$ cat src/rtl/flags_branch_unit.sv
// -----------------------------------------------------------------------------
// flags_branch_unit
//
// Consumer end of the ALU flag interface. Holds the architectural NZCV flags,
// loads them whenever EX retires a flag-setting operation, and resolves B.cond
// requests against them. Each decision (taken / not-taken plus the target) is
// registered and handed to the PC-select logic over a valid/ready handshake.
//
// Build option:
//   FLAGS_BYPASS_EN  defined   -> a branch offered in the same cycle as a flag
//                                 write is accepted and sees the incoming ALU
//                                 flags (forwarded).
//                    undefined -> such a branch is stalled one cycle and is
//                                 evaluated against the updated register.
//
// Ports:
//   clk, reset_n               clock (rising edge), async active-low reset
//   flags_valid, write_flags   flag load strobe (effective when both high)
//   zero_flag, negative,
//   carry, overflow            ALU flag outputs
//   br_valid, br_ready         branch request handshake
//   br_cond, br_target         ARM condition code and branch target
//   res_valid, res_ready       resolved-result handshake towards fetch
//   res_taken, res_target      resolved decision and copied target
//   flush                      drop held result and any request this cycle
//   nzcv                       current flag register {N,Z,C,V}
// -----------------------------------------------------------------------------
module flags_branch_unit #(
    parameter int N = 64
) (
    input  logic         clk,
    input  logic         reset_n,
    input  logic         flags_valid,
    input  logic         write_flags,
    input  logic         zero_flag,
    input  logic         negative,
    input  logic         carry,
    input  logic         overflow,
    input  logic         br_valid,
    input  logic [3:0]   br_cond,
    input  logic [N-1:0] br_target,
    output logic         br_ready,
    output logic         res_valid,
    output logic         res_taken,
    output logic [N-1:0] res_target,
    input  logic         res_ready,
    input  logic         flush,
    output logic [3:0]   nzcv
);

    // Condition evaluation on flags f = {N,Z,C,V}.
    function automatic logic cond_holds(input logic [3:0] cc, input logic [3:0] f);
        logic fn, fz, fc, fv;
        logic r;
        fn = f[3];
        fz = f[2];
        fc = f[1];
        fv = f[0];
        case (cc)
            4'd0:    r = fz;
            4'd1:    r = !fz;
            4'd2:    r = fc;
            4'd3:    r = !fc;
            4'd4:    r = fn;
            4'd5:    r = !fn;
            4'd6:    r = fv;
            4'd7:    r = !fv;
            4'd8:    r = fc & !fz;
            4'd9:    r = !fc | fz;
            4'd10:   r = (fn == fv);
            4'd11:   r = (fn != fv);
            4'd12:   r = !fz & (fn == fv);
            4'd13:   r = fz | (fn != fv);
            default: r = 1'b1;          // AL and NV both always execute
        endcase
        return r;
    endfunction

    logic         flag_we;
    logic [3:0]   alu_flags;
    logic [3:0]   eval_flags;
    logic         bypass_ok;
    logic         accept;
    logic [15:0]  cond_vec;

    logic [3:0]   nzcv_reg,       nzcv_next;
    logic         res_valid_reg,  res_valid_next;
    logic         res_taken_reg,  res_taken_next;
    logic [N-1:0] res_target_reg, res_target_next;

    assign flag_we   = flags_valid & write_flags;
    assign alu_flags = {negative, zero_flag, carry, overflow};

`ifdef FLAGS_BYPASS_EN
    // Forward the flags being written this cycle so a dependent branch does
    // not have to wait for them to land in the register.
    assign eval_flags = flag_we ? alu_flags : nzcv_reg;
    assign bypass_ok  = 1'b1;
`else
    // No forwarding path: hold the branch off until the write has landed.
    assign eval_flags = nzcv_reg;
    assign bypass_ok  = !flag_we;
`endif

    // Every condition is evaluated in parallel; br_cond just selects one.
    for (genvar gi = 0; gi < 16; gi++) begin : g_cond
        assign cond_vec[gi] = cond_holds(4'(gi), eval_flags);
    end

    // The single output register can take a new result when it is empty or
    // is being drained in this same cycle.
    assign br_ready = !flush & (!res_valid_reg | res_ready) & bypass_ok;
    assign accept   = br_valid & br_ready;

    always_comb begin
        nzcv_next       = nzcv_reg;
        res_valid_next  = res_valid_reg;
        res_taken_next  = res_taken_reg;
        res_target_next = res_target_reg;

        if (flag_we) begin
            nzcv_next = alu_flags;
        end

        if (flush) begin
            // accept is already blocked by br_ready; contents are left as-is.
            res_valid_next = 1'b0;
        end else if (accept) begin
            res_valid_next  = 1'b1;
            res_taken_next  = cond_vec[br_cond];
            res_target_next = br_target;
        end else if (res_ready) begin
            res_valid_next = 1'b0;
        end
    end

    always_ff @(posedge clk or negedge reset_n) begin
        if (!reset_n) begin
            nzcv_reg       <= 4'b0000;
            res_valid_reg  <= 1'b0;
            res_taken_reg  <= 1'b0;
            res_target_reg <= '0;
        end else begin
            nzcv_reg       <= nzcv_next;
            res_valid_reg  <= res_valid_next;
            res_taken_reg  <= res_taken_next;
            res_target_reg <= res_target_next;
        end
    end

    assign nzcv       = nzcv_reg;
    assign res_valid  = res_valid_reg;
    assign res_taken  = res_taken_reg;
    assign res_target = res_target_reg;

endmodule

$ cat config.mk
export PLATFORM = asap7
export DESIGN_NAME = flags_branch_unit
export DESIGN_NICKNAME = d
export VERILOG_FILES = /design/src/rtl/flags_branch_unit.sv
export SDC_FILE = /design/constraint.sdc
export NUM_CORES = 1
export LEC_CHECK = 0
export BUFFER_PORTS_ARGS = -buffer_cell BUFx2_ASAP7_75t_R
export CORE_MARGIN = 3
export CORE_UTILIZATION = 46
export CORNER = WC
export DETAILED_ROUTE_END_ITERATION = 12
export PLACE_DENSITY_LB_ADDON = 0.12
export SLEW_MARGIN = 0
export SYNTH_ARGS = -nofsm -noshare
export SYNTH_HDL_FRONTEND = slang
export SYNTH_SLANG_ARGS = --single-unit
$ cat constraint.sdc
# times in ps, capacitances in fF
create_clock -name clk -period 605 [get_ports clk]
set_input_delay 0 -clock clk [delete_from_list [all_inputs] [get_ports clk]]
set_output_delay 0 -clock clk [all_outputs]
set_load 2 [all_outputs]
Word-level counts from Yosys, hierarchy flattened
Cells that the tools add are included.

word-level totals
  flip-flop bits (word level) = 70
  bits in latches = 0
  memory bits (writable) = 0
  memory bits (read-only) = 0
  output and inout port bits = 71
  logic and storage cells = 31
  memories = 0

cells by class
  $add $sub $neg = 0
  $mul = 0
  divide/modulo/power cells = 0
  $lt $le $gt $ge = 1
  equality and inequality tests = 2
  shift operators = 0
  mux-type cells = 5
  bitwise operators = 10
  reduce and logical (&&, ||, !) cells = 9

operators with widths
  kind                                                                          number
  1-bit zero test                                                               7
  1-bit AND                                                                     6
  4-bit by 5-bit less-than comparator with 1-bit output, second input constant  1
  1-bit binary-select mux with 4-bit select                                     1
  1-bit two-way mux                                                             4
  1-bit OR                                                                      3
  3-bit nonzero test                                                            1
  2-bit AND reduction                                                           1
  1-bit equality test                                                           1
  1-bit != test                                                                 1
  1-bit inverter                                                                1

Depth between registers and ports, before layout
Gate-level depths: netlist of run 1.

  depth in word-level cells = 7
  depth in mapped cells = 6
  depth with buffers taken out = 5

Worst setup path after synthesis of run 1
OpenSTA, ideal clock, no wires.

  path kind = flip-flop to flip-flop
  start = reg nzcv_reg[3], in the netlist nzcv[3]
  end = reg res_taken_reg, in the netlist res_taken
  arrival = 329.1 ps
  data required time = 592.9 ps
  path slack = 263.8 ps
  stages on the path, launching flop included = 6
  period minus slack after synthesis = 341.2 ps
  cell sequence = DFFASRHQNx1 -> XNOR2x2 -> XNOR2x2 -> OR3x1 -> OA211x2 -> OA22x2

between the ends
  cells in the longest elaborated chain, start to end = 4
  elaborated cells on any way between the ends = 7
  classes of those cells = eq/ne (2); mux (2); bitwise (2); reduce/logical (1)

ends and longest elaborated chain
  item                                                  line    source
  start: declaration                                    86      logic [3:0] nzcv_reg, nzcv_next;
  start signal: assignment                              144     nzcv_reg <= nzcv_next;
  1-bit equality test or 1-bit != test (tied branches)  --
  1-bit AND or 1-bit OR (tied branches)                 72, 73
  1-bit binary-select mux with 4-bit select *           130     res_taken_next = cond_vec[br_cond];
  1-bit two-way mux (not written as such) *             130
  end signal: assignment                                146     res_taken_reg <= res_taken_next;
  end: declaration                                      88      logic res_taken_reg, res_taken_next;

Mark *: on every way between the ends. The rest lies on a longest branch, timed or not. The select of a mux whose other input is x is not followed.
A chain may end at the register's enable or synchronous reset.

Worst setup path after layout of run 1
  start = reg res_valid_reg, in the netlist res_valid
  end = out br_ready

between the ends
  cells in the longest elaborated chain, start to end = 4

ends and longest elaborated chain
  item                      line  source
  start: declaration        87    logic res_valid_reg, res_valid_next;
  start signal: assignment  145   res_valid_reg <= res_valid_next;
  1-bit zero test           112   assign br_ready = !flush & (!res_valid_reg | res_ready) & bypass_ok;
  1-bit OR                  112
  1-bit AND (2 in a row)    112
  end: declaration          42    output logic br_ready,

Every way passes these cells.

==> results of run 1 <==
## report_power, final
| part | switching, mW | internal (mW) |
|---|---|---|
| Sequential | 0.00594 | 0.111 |
| Combinational | 0.0550 | 0.0557 |
| Clock | 0.0389 | 0.0205 |
| Total | 0.0998 | 0.187 |
## layer usage
| metal | routed length [um] | up-vias | GRT usage |
|---|---|---|---|
| M4 | 279 | 94 | 0.05357 |
| M6 | 0 | 0 | 0 |
| M3 | 795 | 426 | 0.1293 |
| M7 | 0 | - | 0 |
| M5 | 140 | 0 | 0.03596 |
| M2 | 486 | 2589 | 0.1210 |
| M1 | - | 1846 | - |
## placed cells by master (no fill, tap or decap)
master       netlist  layout
AND2x2             3       3
AND3x1            68      68
AO21x1            70      70
AO221x1            1       1
AO32x1             1       1
BUFx2             10     383
BUFx3              1       2
BUFx5              0       1
BUFx8              0       2
DFFASRHQNx1       70      70
INVx1             75      75
INVx3              0       2
INVx4              0       3
NAND2x1            1       1
NAND2x2            1       1
NOR2x1             2       2
OA211x2            3       3
OA21x2             2       2
OA22x2             1       1
OR3x1              1       1
OR4x1              1       1
TIEHIx1            1      70
XNOR2x2            5       5
## worst max-delay path by stage
stage,startpoint,end,slack [ps],depth (start not counted)
after global routing,res_valid,br_ready,148,3
after detailed placement,res_valid,res_taken,224,4
after global placement,res_valid,res_taken,227,4
final,res_valid,br_ready,171,3
after floorplan,nzcv[3],res_taken,264,5
after CTS,res_valid,br_ready,167,3
## critical path, stage by stage (launching register included)
cell and delay [ps]:
DFFASRHQNx1 96, OA211x2 48, BUFx3 118, BUFx2 75
## per-stage QoR
stage	std cells	area [um^2]	hold WS [ps]
6_report	840	78.64	3.500
5_1_grt	840	78.64	0.4611
4_1_cts	741	71.43	-56.23
3_5_place_dp	601	60.97	50.64
3_3_place_gp	601	60.97	49.63
2_1_floorplan	397	50.05	-28.25
## synthesized netlist by cell type
cell type    count
OA21x2           2
INVx1           75
OR3x1            1
OA22x2           1
BUFx12f          1
AO32x1           1
TIEHIx1          1
OR4x1            1
AND3x1          68
OA211x2          3
BUFx4f           2
BUFx3            1
AO221x1          1
NOR2x1           2
NAND2x2          1
BUFx2           10
DFFASRHQNx1     70
AO21x1          70
NAND2x1          1
BUFx6f           8
XNOR2x2          5
AND2x2           3
## final cells by class
class | instances | area (um^2)
repair buffers | 377 | 27.66
flip-flops and latches | 70 | 26.54
fillers | 461 | 18.98
multi-input cells | 160 | 14.70
inverters | 75 | 3.281
tie cells | 70 | 3.062
well taps | 72 | 2.100
clock buffers | 11 | 0.9040
clock inverters | 5 | 0.4082
## cell families (layout without fill, tap and decap cells)
family	Yosys count	in the layout	share of synthesized area
buffers and inverters	97	468	0.1224
AO/OA/AOI/OAI	78	78	0.1507
AND/OR/NAND/NOR	77	77	0.1448
flip-flops	70	70	0.5642
XOR/XNOR	5	5	0.01705
other	1	70	0.0009299
==> impl_results.md, run 1 <==
- Pins Over Slew Limit: 0
- CTS HTree Levels: 3
- Register area share after synthesis: 0.5642
- HP Start: br_target[11]
- Row count: 36
- Ys Warns: 1
- Die width: 16.11 um
- Final min period: 434.0 ps
- Top Ports: 150
- Post-detail-place hpwl: 1.058 mm
- Worst-Margin Slew: 246.0 ps
- Clock sinks: 70
- Synth Instances: 328
- Port bufs: 149
- Detail Route Antenna Nets: 0
- Area grow syn2layout: 67.20%
- Setup TNS: 0 ps
- WL/cell: 2.026 um
- Hold Violations, Final: 0
- Final setup vio count: 0
- GP Congestion: 0.5341
- Clock Skews: 8.267 ps
- Layout cell share with drive strength beyond 1: 0.5313
- Worst reg2reg path depth: 7
- DP Worst Slack: 223.6 ps
- DIE AREA: 259.6 um^2
- FF-to-FF End: res_taken
- Hold Buf Count CTS: 124
- Worst-path clk slew: 53 ps
- Mapped cell area: 47.04 um^2
- Worst VDD drop: 1542 uV
- Core Region: 97.63 um^2
- Avg Cell Area, Syn: 0.1434 um^2
- Min-Delay Path Depth: 5
- # DRC: 0
- Crit Path Max Fanout: 67
- Startpoint Class: register
- Grt total ovfl: 0
- R2r setup slk: 172 ps
- Die span in y: 16.11 um
- Top cell type's share of synthesized area: 0.5642
- Util after Layout: 0.8056
- Hold crit path type: input port to register
- WP data required: 605 ps
- Status: completed
- Drt first pass iters: 2
- DR vias/cell: 5.899
- Num CTS Buffers: 9
- Static Leak: 823.0 nW
- Vias in the first global route: 4162
- Final period util: 0.7173
- Worst r2r src: res_valid
- Synth cell types: 22
- CTS tree: done
- Critical Path AT: 434 ps
- Longest Clk Path Bufs: 2
- Synth top area cells: DFFASRHQNx1 56%, AO21x1 13%, AND3x1 13%
- CP Capture Type: output pin
- GRT Total Usage: 0.06863
- RSZ-0062 raised after global routing: no
- Hold worst-path end: res_target[11]
- Root buf cell: BUFx2
- DRT iter0 DRCs: 154
- Postcts setup bufs: 0
- PwrDens: 3654 mW/mm^2
- Pin count of the biggest net entering global routing: 68
- Rel. slew slack: 0.2313
- Final setup margin: 171.0 ps
- Power consumption: 0.2874 mW
- Final net count: 842
- WL final: 1.702 mm
- Crit Path Class: register to output pin
- Worst skew pair latency: 93 ps
- Via count: 4955
- Synthesized flop and latch total: 70
- Initial Util: 0.4818
- Max FFs per register: 64
- Max-cap violations: 0
- First-pass GRT wire length: 2.264 mm
- Synth area leader: DFFASRHQNx1
- Fmax: 2304 MHz
- Ant diodes: 0
Note: power is estimated with default switching activity, not from simulation.
==> run 2: changes to the inputs <==
- CORE_UTILIZATION: 46 -> 45
- clock period: 605 -> 365 ps (I/O delays scaled with it)
==> run 2 against run 1 <==
Effect of this change: routed wire length grew 2.5%; utilization increased by 0.47 points; critical path type is now register to register; clock power rose by 63%; register-to-register slack got worse by 170 ps; highest routed layer unchanged; clock skew shrank 0.093 ps; largest power group unchanged; sequential cell count did not move; largest cell class unchanged; final cell count increased by 1.5%; global-route usage hardly changed; sequential power up 65%.
==> impl_results.md, run 2 (synthesized netlist as in run 1, its figures left out) <==
- Status: completed
- Final period util: 0.9856
- Root buf cell: BUFx2
- Slowest stage cell, crit path: DFFASRHQNx1
- Pin count of the biggest net entering global routing: 68 (unchanged)
- Via count: 5049 (+1.9%)
- First-pass GRT wire length: 2.295 mm (+1.4%)
- Num CTS Buffers: 9 (unchanged)
- Rel. slew slack: 0.4810 (+0.2496)
- Port bufs: 149 (unchanged)
- PwrDens: 5997 mW/mm^2 (+64%)
- Area grow syn2layout: 69.99%
- Die width: 16.22 um (+0.70%)
- Worst VDD drop: 2483 uV (+61%)
- Startpoint Class: register
- CP delay by family, top: compound AO/OA/AOI/OAI gates
- Final min period: 359.7 ps
- Post-detail-place hpwl: 1.082 mm (+2.3%)
- Crit-path cells: OA211x2 -> NAND2x1 -> BUFx6f -> AO21x1
- Fmax: 2780 MHz
- Clock Skews: 8.175 ps (-0.09266 ps)
- Final net count: 856 (+1.7%)
- WL/cell: 2.045 um (+0.91%)
- Initial Util: 0.4767 (-0.005122)
- Critical Path AT: 429 ps (-5 ps)
- Worst-path clk slew: 54 ps (about the same)
- Crit-path max cell delay: 103 ps (-15 ps)
- DR vias/cell: 5.919 (+0.34%)
- Ant diodes: 0 (unchanged)
- Hold Violations, Final: 0 (unchanged)
- WL final: 1.744 mm (+2.5%)
- CTS HTree Levels: 3 (unchanged)
- Crit Path Class: register to register
- Worst-Margin Slew: 166.1 ps (-79.89 ps)
- CP Capture Type: register
- DP Worst Slack: 16.15 ps (-207.4 ps)
- Grt total ovfl: 0 (unchanged)
- WP data required: 434 ps (-171 ps)
- Die span in y: 16.22 um (+0.70%)
- GP Congestion: 0.5327 (-0.26%)
- FF-to-FF End: res_target[16]
- Worst skew pair latency: 95 ps (+2 ps)
- Drt first pass iters: 4 (+2)
- Cell depth of the worst setup path: 4 (+1)
- Layout cell share with drive strength beyond 1: 0.5391 (+0.007802)
- Min-Delay Path Depth: 5 (unchanged)
- Worst reg2reg path depth: 4 (-3)
- Detail Route Antenna Nets: 0 (unchanged)
- Buffer and inverter count on the worst path: 1 (-1)
- GRT Total Usage: 0.06901 (+0.0003811)
- Core Region: 98.68 um^2 (+1.1%)
- Max-cap violations: 0 (unchanged)
- Pins Over Slew Limit: 0 (unchanged)
- Commonest cells after routing, fill and taps aside: 392 x BUFx2, 75 x INVx1, 70 x AO21x1, 70 x DFFASRHQNx1, 70 x TIEHIx1
- R2r setup slk: 5 ps (-167 ps)
- Hold crit path type: input port to register
- Clock sinks: 70 (unchanged)
- Setup TNS: 0 ps (unchanged)
- RSZ-0062 raised after global routing: yes
- Fin cells: 853 (+1.5%)
- # DRC: 0 (unchanged)
- DRT iter0 DRCs: 156 (+1.3%)
- CTS tree: done
- Longest Clk Path Bufs: 2 (unchanged)
- Top Ports: 150 (unchanged)
- CP endpoint: res_target[16]
- DIE AREA: 263.2 um^2 (+1.4%)
- Final setup vio count: 0 (unchanged)
- CP Launch Point: res_valid
- Final setup margin: 5.252 ps (-165.8 ps)
- Commonest non-fill, non-tap cell in the layout: BUFx2
- Crit Path Max Fanout: 27 (-60%)
- Max FFs per register: 64 (unchanged)
- Row count: 36 (unchanged)
- Vias in the first global route: 4194 (+0.77%)
- Static Leak: 849.1 nW (+3.2%)
- Placed cell count: 604 (+0.50%)
- Worst r2r src: res_valid
-- run 2: worst min path at each step --
| stage | end | startpoint | slack [ps] |
|---|---|---|---|
| after floorplan | nzcv[0] | reset_n | -28 |
| after detailed placement | res_target[13] | reset_n | 20 |
| final | res_taken | br_cond[3] | 6 |
| after CTS | res_target[11] | br_target[11] | -59 |
| after global routing | res_taken | br_cond[3] | 0.6 |
| after global placement | res_target[13] | reset_n | 20 |
-- run 2: tightest hold or removal path: cells and delay by family --
kind                   cells  cell delay, ps
and+or+nand+nor            1              13
buffers and inverters      2              45
AOI/OAI and AO/OA          2              75
-- run 2: through the flow --
| step | hold slack [ps] | power [mW] | area [um^2] | util |
|---|---|---|---|---|
| after detailed placement | 20.12 | 0.3507 | 61.41 | 0.6223 |
| final | 6.224 | 0.4795 | 79.96 | 0.8103 |
| after global placement | 19.56 | 0.3497 | 61.41 | 0.6223 |
| after CTS | -58.57 | 0.4621 | 72.07 | 0.7303 |
| after global routing | 0.5614 | 0.4984 | 79.96 | 0.8103 |
| after floorplan | -28.25 | 0.2905 | 50.05 | - |
-- run 2: where the power goes --
group / leakage (nW) / total (mW) / switching (mW) / internal [mW]
combinational: 670 / 0.190 / 0.0939 / 0.0954
clock: 18.5 / 0.0968 / 0.0645 / 0.0323
sequential: 161 / 0.193 / 0.00938 / 0.183
total: 849 / 0.480 / 0.168 / 0.311
-- run 2: repair_timing --
item | 4_1_cts | 5_1_grt
hold endpoints to repair | 140 | 35
hold buffers | 126 | 105
setup endpoints to repair | 1 | 26
gates cloned | 0 | 0
setup buffers | 1 | 2
gates resized for setup | 4 | 3
-- run 2: final cells by class --
class / instances / area (um^2)
Timing Repair Buffer: 391 / 29.03
Sequential cell: 70 / 26.54
Fill cell: 442 / 18.72
Multi-Input combinational cell: 160 / 14.70
Inverter: 75 / 3.281
Tie cell: 70 / 3.062
Tap cell: 72 / 2.100
Clock buffer: 10 / 0.8311
Clock inverter: 5 / 0.4228
-- run 2: layer usage --
| layer | part of all wire | routed length (um) | GRT usage | vias to the layer above |
|---|---|---|---|---|
| M5 | 0.081 | 141 | 0.04108 | 0 |
| M4 | 0.17 | 305 | 0.05691 | 95 |
| M6 | 0 | 0 | 0 | 0 |
| M1 | - | - | - | 1873 |
| M7 | 0 | 0 | 0 | - |
| M2 | 0.28 | 491 | 0.1255 | 2582 |
| M3 | 0.46 | 806 | 0.1206 | 499 |
==> run 3: changes to the inputs <==
- MAX_ROUTING_LAYER: not set -> M5
- SLEW_MARGIN: 0 -> not set
==> run 3 against run 2 <==
Effect of this change: clock power grew 11%; total power grew 2.0%; count of clock-buffer cells in the layout grew 2; sequential share of layout area shrank 0.14 points; critical endpoint is now br_ready; highest routed layer unchanged.
==> impl_results.md, run 3 (synthesized netlist as in run 1, its figures left out) <==
- Postcts setup bufs: 0 (-1)
- Row count: 36 (unchanged)
- Startpoint Class: register
- Die width: 16.22 um (unchanged)
- Pin count of the biggest net entering global routing: 68 (unchanged)
- Longest Clk Path Bufs: 2 (unchanged)
- Static Leak: 854.3 nW (+0.62%)
- Pins Over Slew Limit: 0 (unchanged)
- Grt total ovfl: 0 (unchanged)
- RSZ-0062 raised after global routing: yes
- Layout cell share with drive strength beyond 1: 0.5409 (+0.001868)
- DIE AREA: 263.2 um^2 (unchanged)
- Die span in y: 16.22 um (unchanged)
- Final net count: 856 (unchanged)
- Top Ports: 150 (unchanged)
- WP data required: 365 ps (-69 ps)
- CP Capture Type: output pin
- Final min period: 361.8 ps (+2.079 ps)
- Hold crit path type: input port to register
- Placed cell count: 604 (unchanged)
- R2r setup slk: 6 ps (about the same)
- Detail Route Antenna Nets: 0 (unchanged)
- Worst-path clk slew: 56 ps (+2 ps)
- PwrDens: 6091 mW/mm^2 (+1.6%)
- Fin cells: 854 (+0.12%)
- Root buf cell: BUFx2
- # DRC: 0 (unchanged)
- Worst skew pair latency: 95 ps (about the same)
- Worst-Margin Slew: 165.1 ps (-0.9681 ps)
- GRT Total Usage: 0.08762 (+0.01860)
- DR vias/cell: 5.856 (-1.1%)
- Crit Path Class: register to output pin
- CTS tree: done
- Final setup vio count: 0 (unchanged)
- WL M4: 257 um (-16%)
- Worst VDD drop: 2618 uV (+5.5%)
- Post-detail-place hpwl: 1.073 mm (-0.80%)
- Fmax: 2764 MHz (-0.57%)
- First-pass GRT wire length: 2.253 mm (-1.8%)
- Crit Path Max Fanout: 34 (+26%)
- WL final: 1.749 mm (+0.29%)
- Commonest cells after routing, fill and taps aside: 393 x BUFx2, 75 x INVx1, 70 x AO21x1, 70 x DFFASRHQNx1, 70 x TIEHIx1
- Clock Skews: 9.227 ps (+1.052 ps)
- Num CTS Buffers: 9 (unchanged)
- Drt first pass iters: 4 (unchanged)
- Status: completed
- Via count: 5001 (-0.95%)
- M3 wire length: 826 um (+2.5%)
- Crit-path cells: OA211x2 -> BUFx16f -> BUFx2
- Area grow syn2layout: 70.74%
- Max-cap violations: 0 (unchanged)
- Clock sinks: 70 (unchanged)
- Initial Util: 0.4767 (unchanged)
- CTS HTree Levels: 3 (unchanged)
- Hold Violations, Final: 0 (unchanged)
- WL M2: 550 um (+12%)
- Commonest non-fill, non-tap cell in the layout: BUFx2
- Ant diodes: 0 (unchanged)
- Core Region: 98.68 um^2 (unchanged)
- Slowest stage cell, crit path: DFFASRHQNx1
- Final period util: 0.9913 (+0.005697)
- WL/cell: 2.048 um (+0.17%)
- Vias in the first global route: 4101 (-2.2%)
- Max FFs per register: 64 (unchanged)
- Crit-path max cell delay: 104 ps (about the same)
- Rel. slew slack: 0.4840 (+0.003025)
- Fin Hold WS: 7.517 ps (+1.294 ps)
- DRT iter0 DRCs: 125 (-20%)
- Setup TNS: 0 ps (unchanged)
- Port bufs: 149 (unchanged)
- Critical Path AT: 362 ps (-67 ps)
- GP Congestion: 0.5742 (+7.8%)
-- run 3: cell types whose count changed in the layout (fill, tap and decap cells not counted) --
cell | before | now
INVx3 | 2 | 1
BUFx8 | 1 | 2
BUFx3 | 4 | 3
BUFx10 | 0 | 1
BUFx2 | 392 | 393
NAND2x2 | 1 | 2
NAND2x1 | 1 | 0
-- run 3: stage by stage --
step | setup slack, ps | utilization | power, mW | instance area (um^2)
finish | 3.173 | 0.8138 | 0.4891 | 80.31
global route | -11.68 | 0.8138 | 0.5078 | 80.31
CTS | -0.4131 | 0.7332 | 0.4724 | 72.35
detailed placement | 15.89 | 0.6223 | 0.3507 | 61.41
global placement | 19.89 | 0.6223 | 0.3497 | 61.41
floorplan | 23.76 | - | 0.2905 | 50.05
-- run 3: report_power, final --
part / internal [mW] / total, mW / switching, mW
sequential: 0.183 / 0.193 / 0.00934
combinational: 0.0953 / 0.190 / 0.0936
clock: 0.0424 / 0.107 / 0.0644
-- run 3: path summary, 6_finish.rpt --
path,depth (start not counted),end,startpoint
max in group asynchronous,7,res_target[47],reset_n
min,5,res_taken,br_cond[3]
min in group asynchronous,6,res_target[63],reset_n
max reg2reg,5,res_target[56],res_valid
max,3,br_ready,res_valid
min reg2reg,2,res_target[36],res_target[36]
-- run 3: timing repair --
| item | CTS | global route |
|---|---|---|
| cloned | 0 | 1 |
| hold buffers | 127 | 106 |
| resized for setup | 6 | 1 |
| setup endpoints to repair | 1 | 35 |
| hold endpoints to repair | 140 | 66 |
-- run 3: cell type report --
type                            count  area (um^2)
Clock inverter                      4       0.3499
Timing Repair Buffer              391        29.12
Multi-Input combinational cell    160        14.76
Fill cell                         450        18.37
Tap cell                           72        2.100
Clock buffer                       12        1.108
Tie cell                           70        3.062
Inverter                           75        3.281
Sequential cell                    70        26.54
-- run 3: routing by layer --
metal / up-vias / part of all wire / GRT usage
M7: - / 0 / -
M6: 0 / 0 / -
M5: 0 / 0.066 / 0.03220
M4: 93 / 0.15 / 0.05143
M3: 438 / 0.47 / 0.1220
M2: 2596 / 0.31 / 0.1279
M1: 1874 / - / -
-- run 3: critical path: cells and delay by family, from the launching register on --
kind / cells / cell delay, ps
AOI/OAI and AO/OA: 1 / 72
DFF: 1 / 104
buffers and inverters: 2 / 88
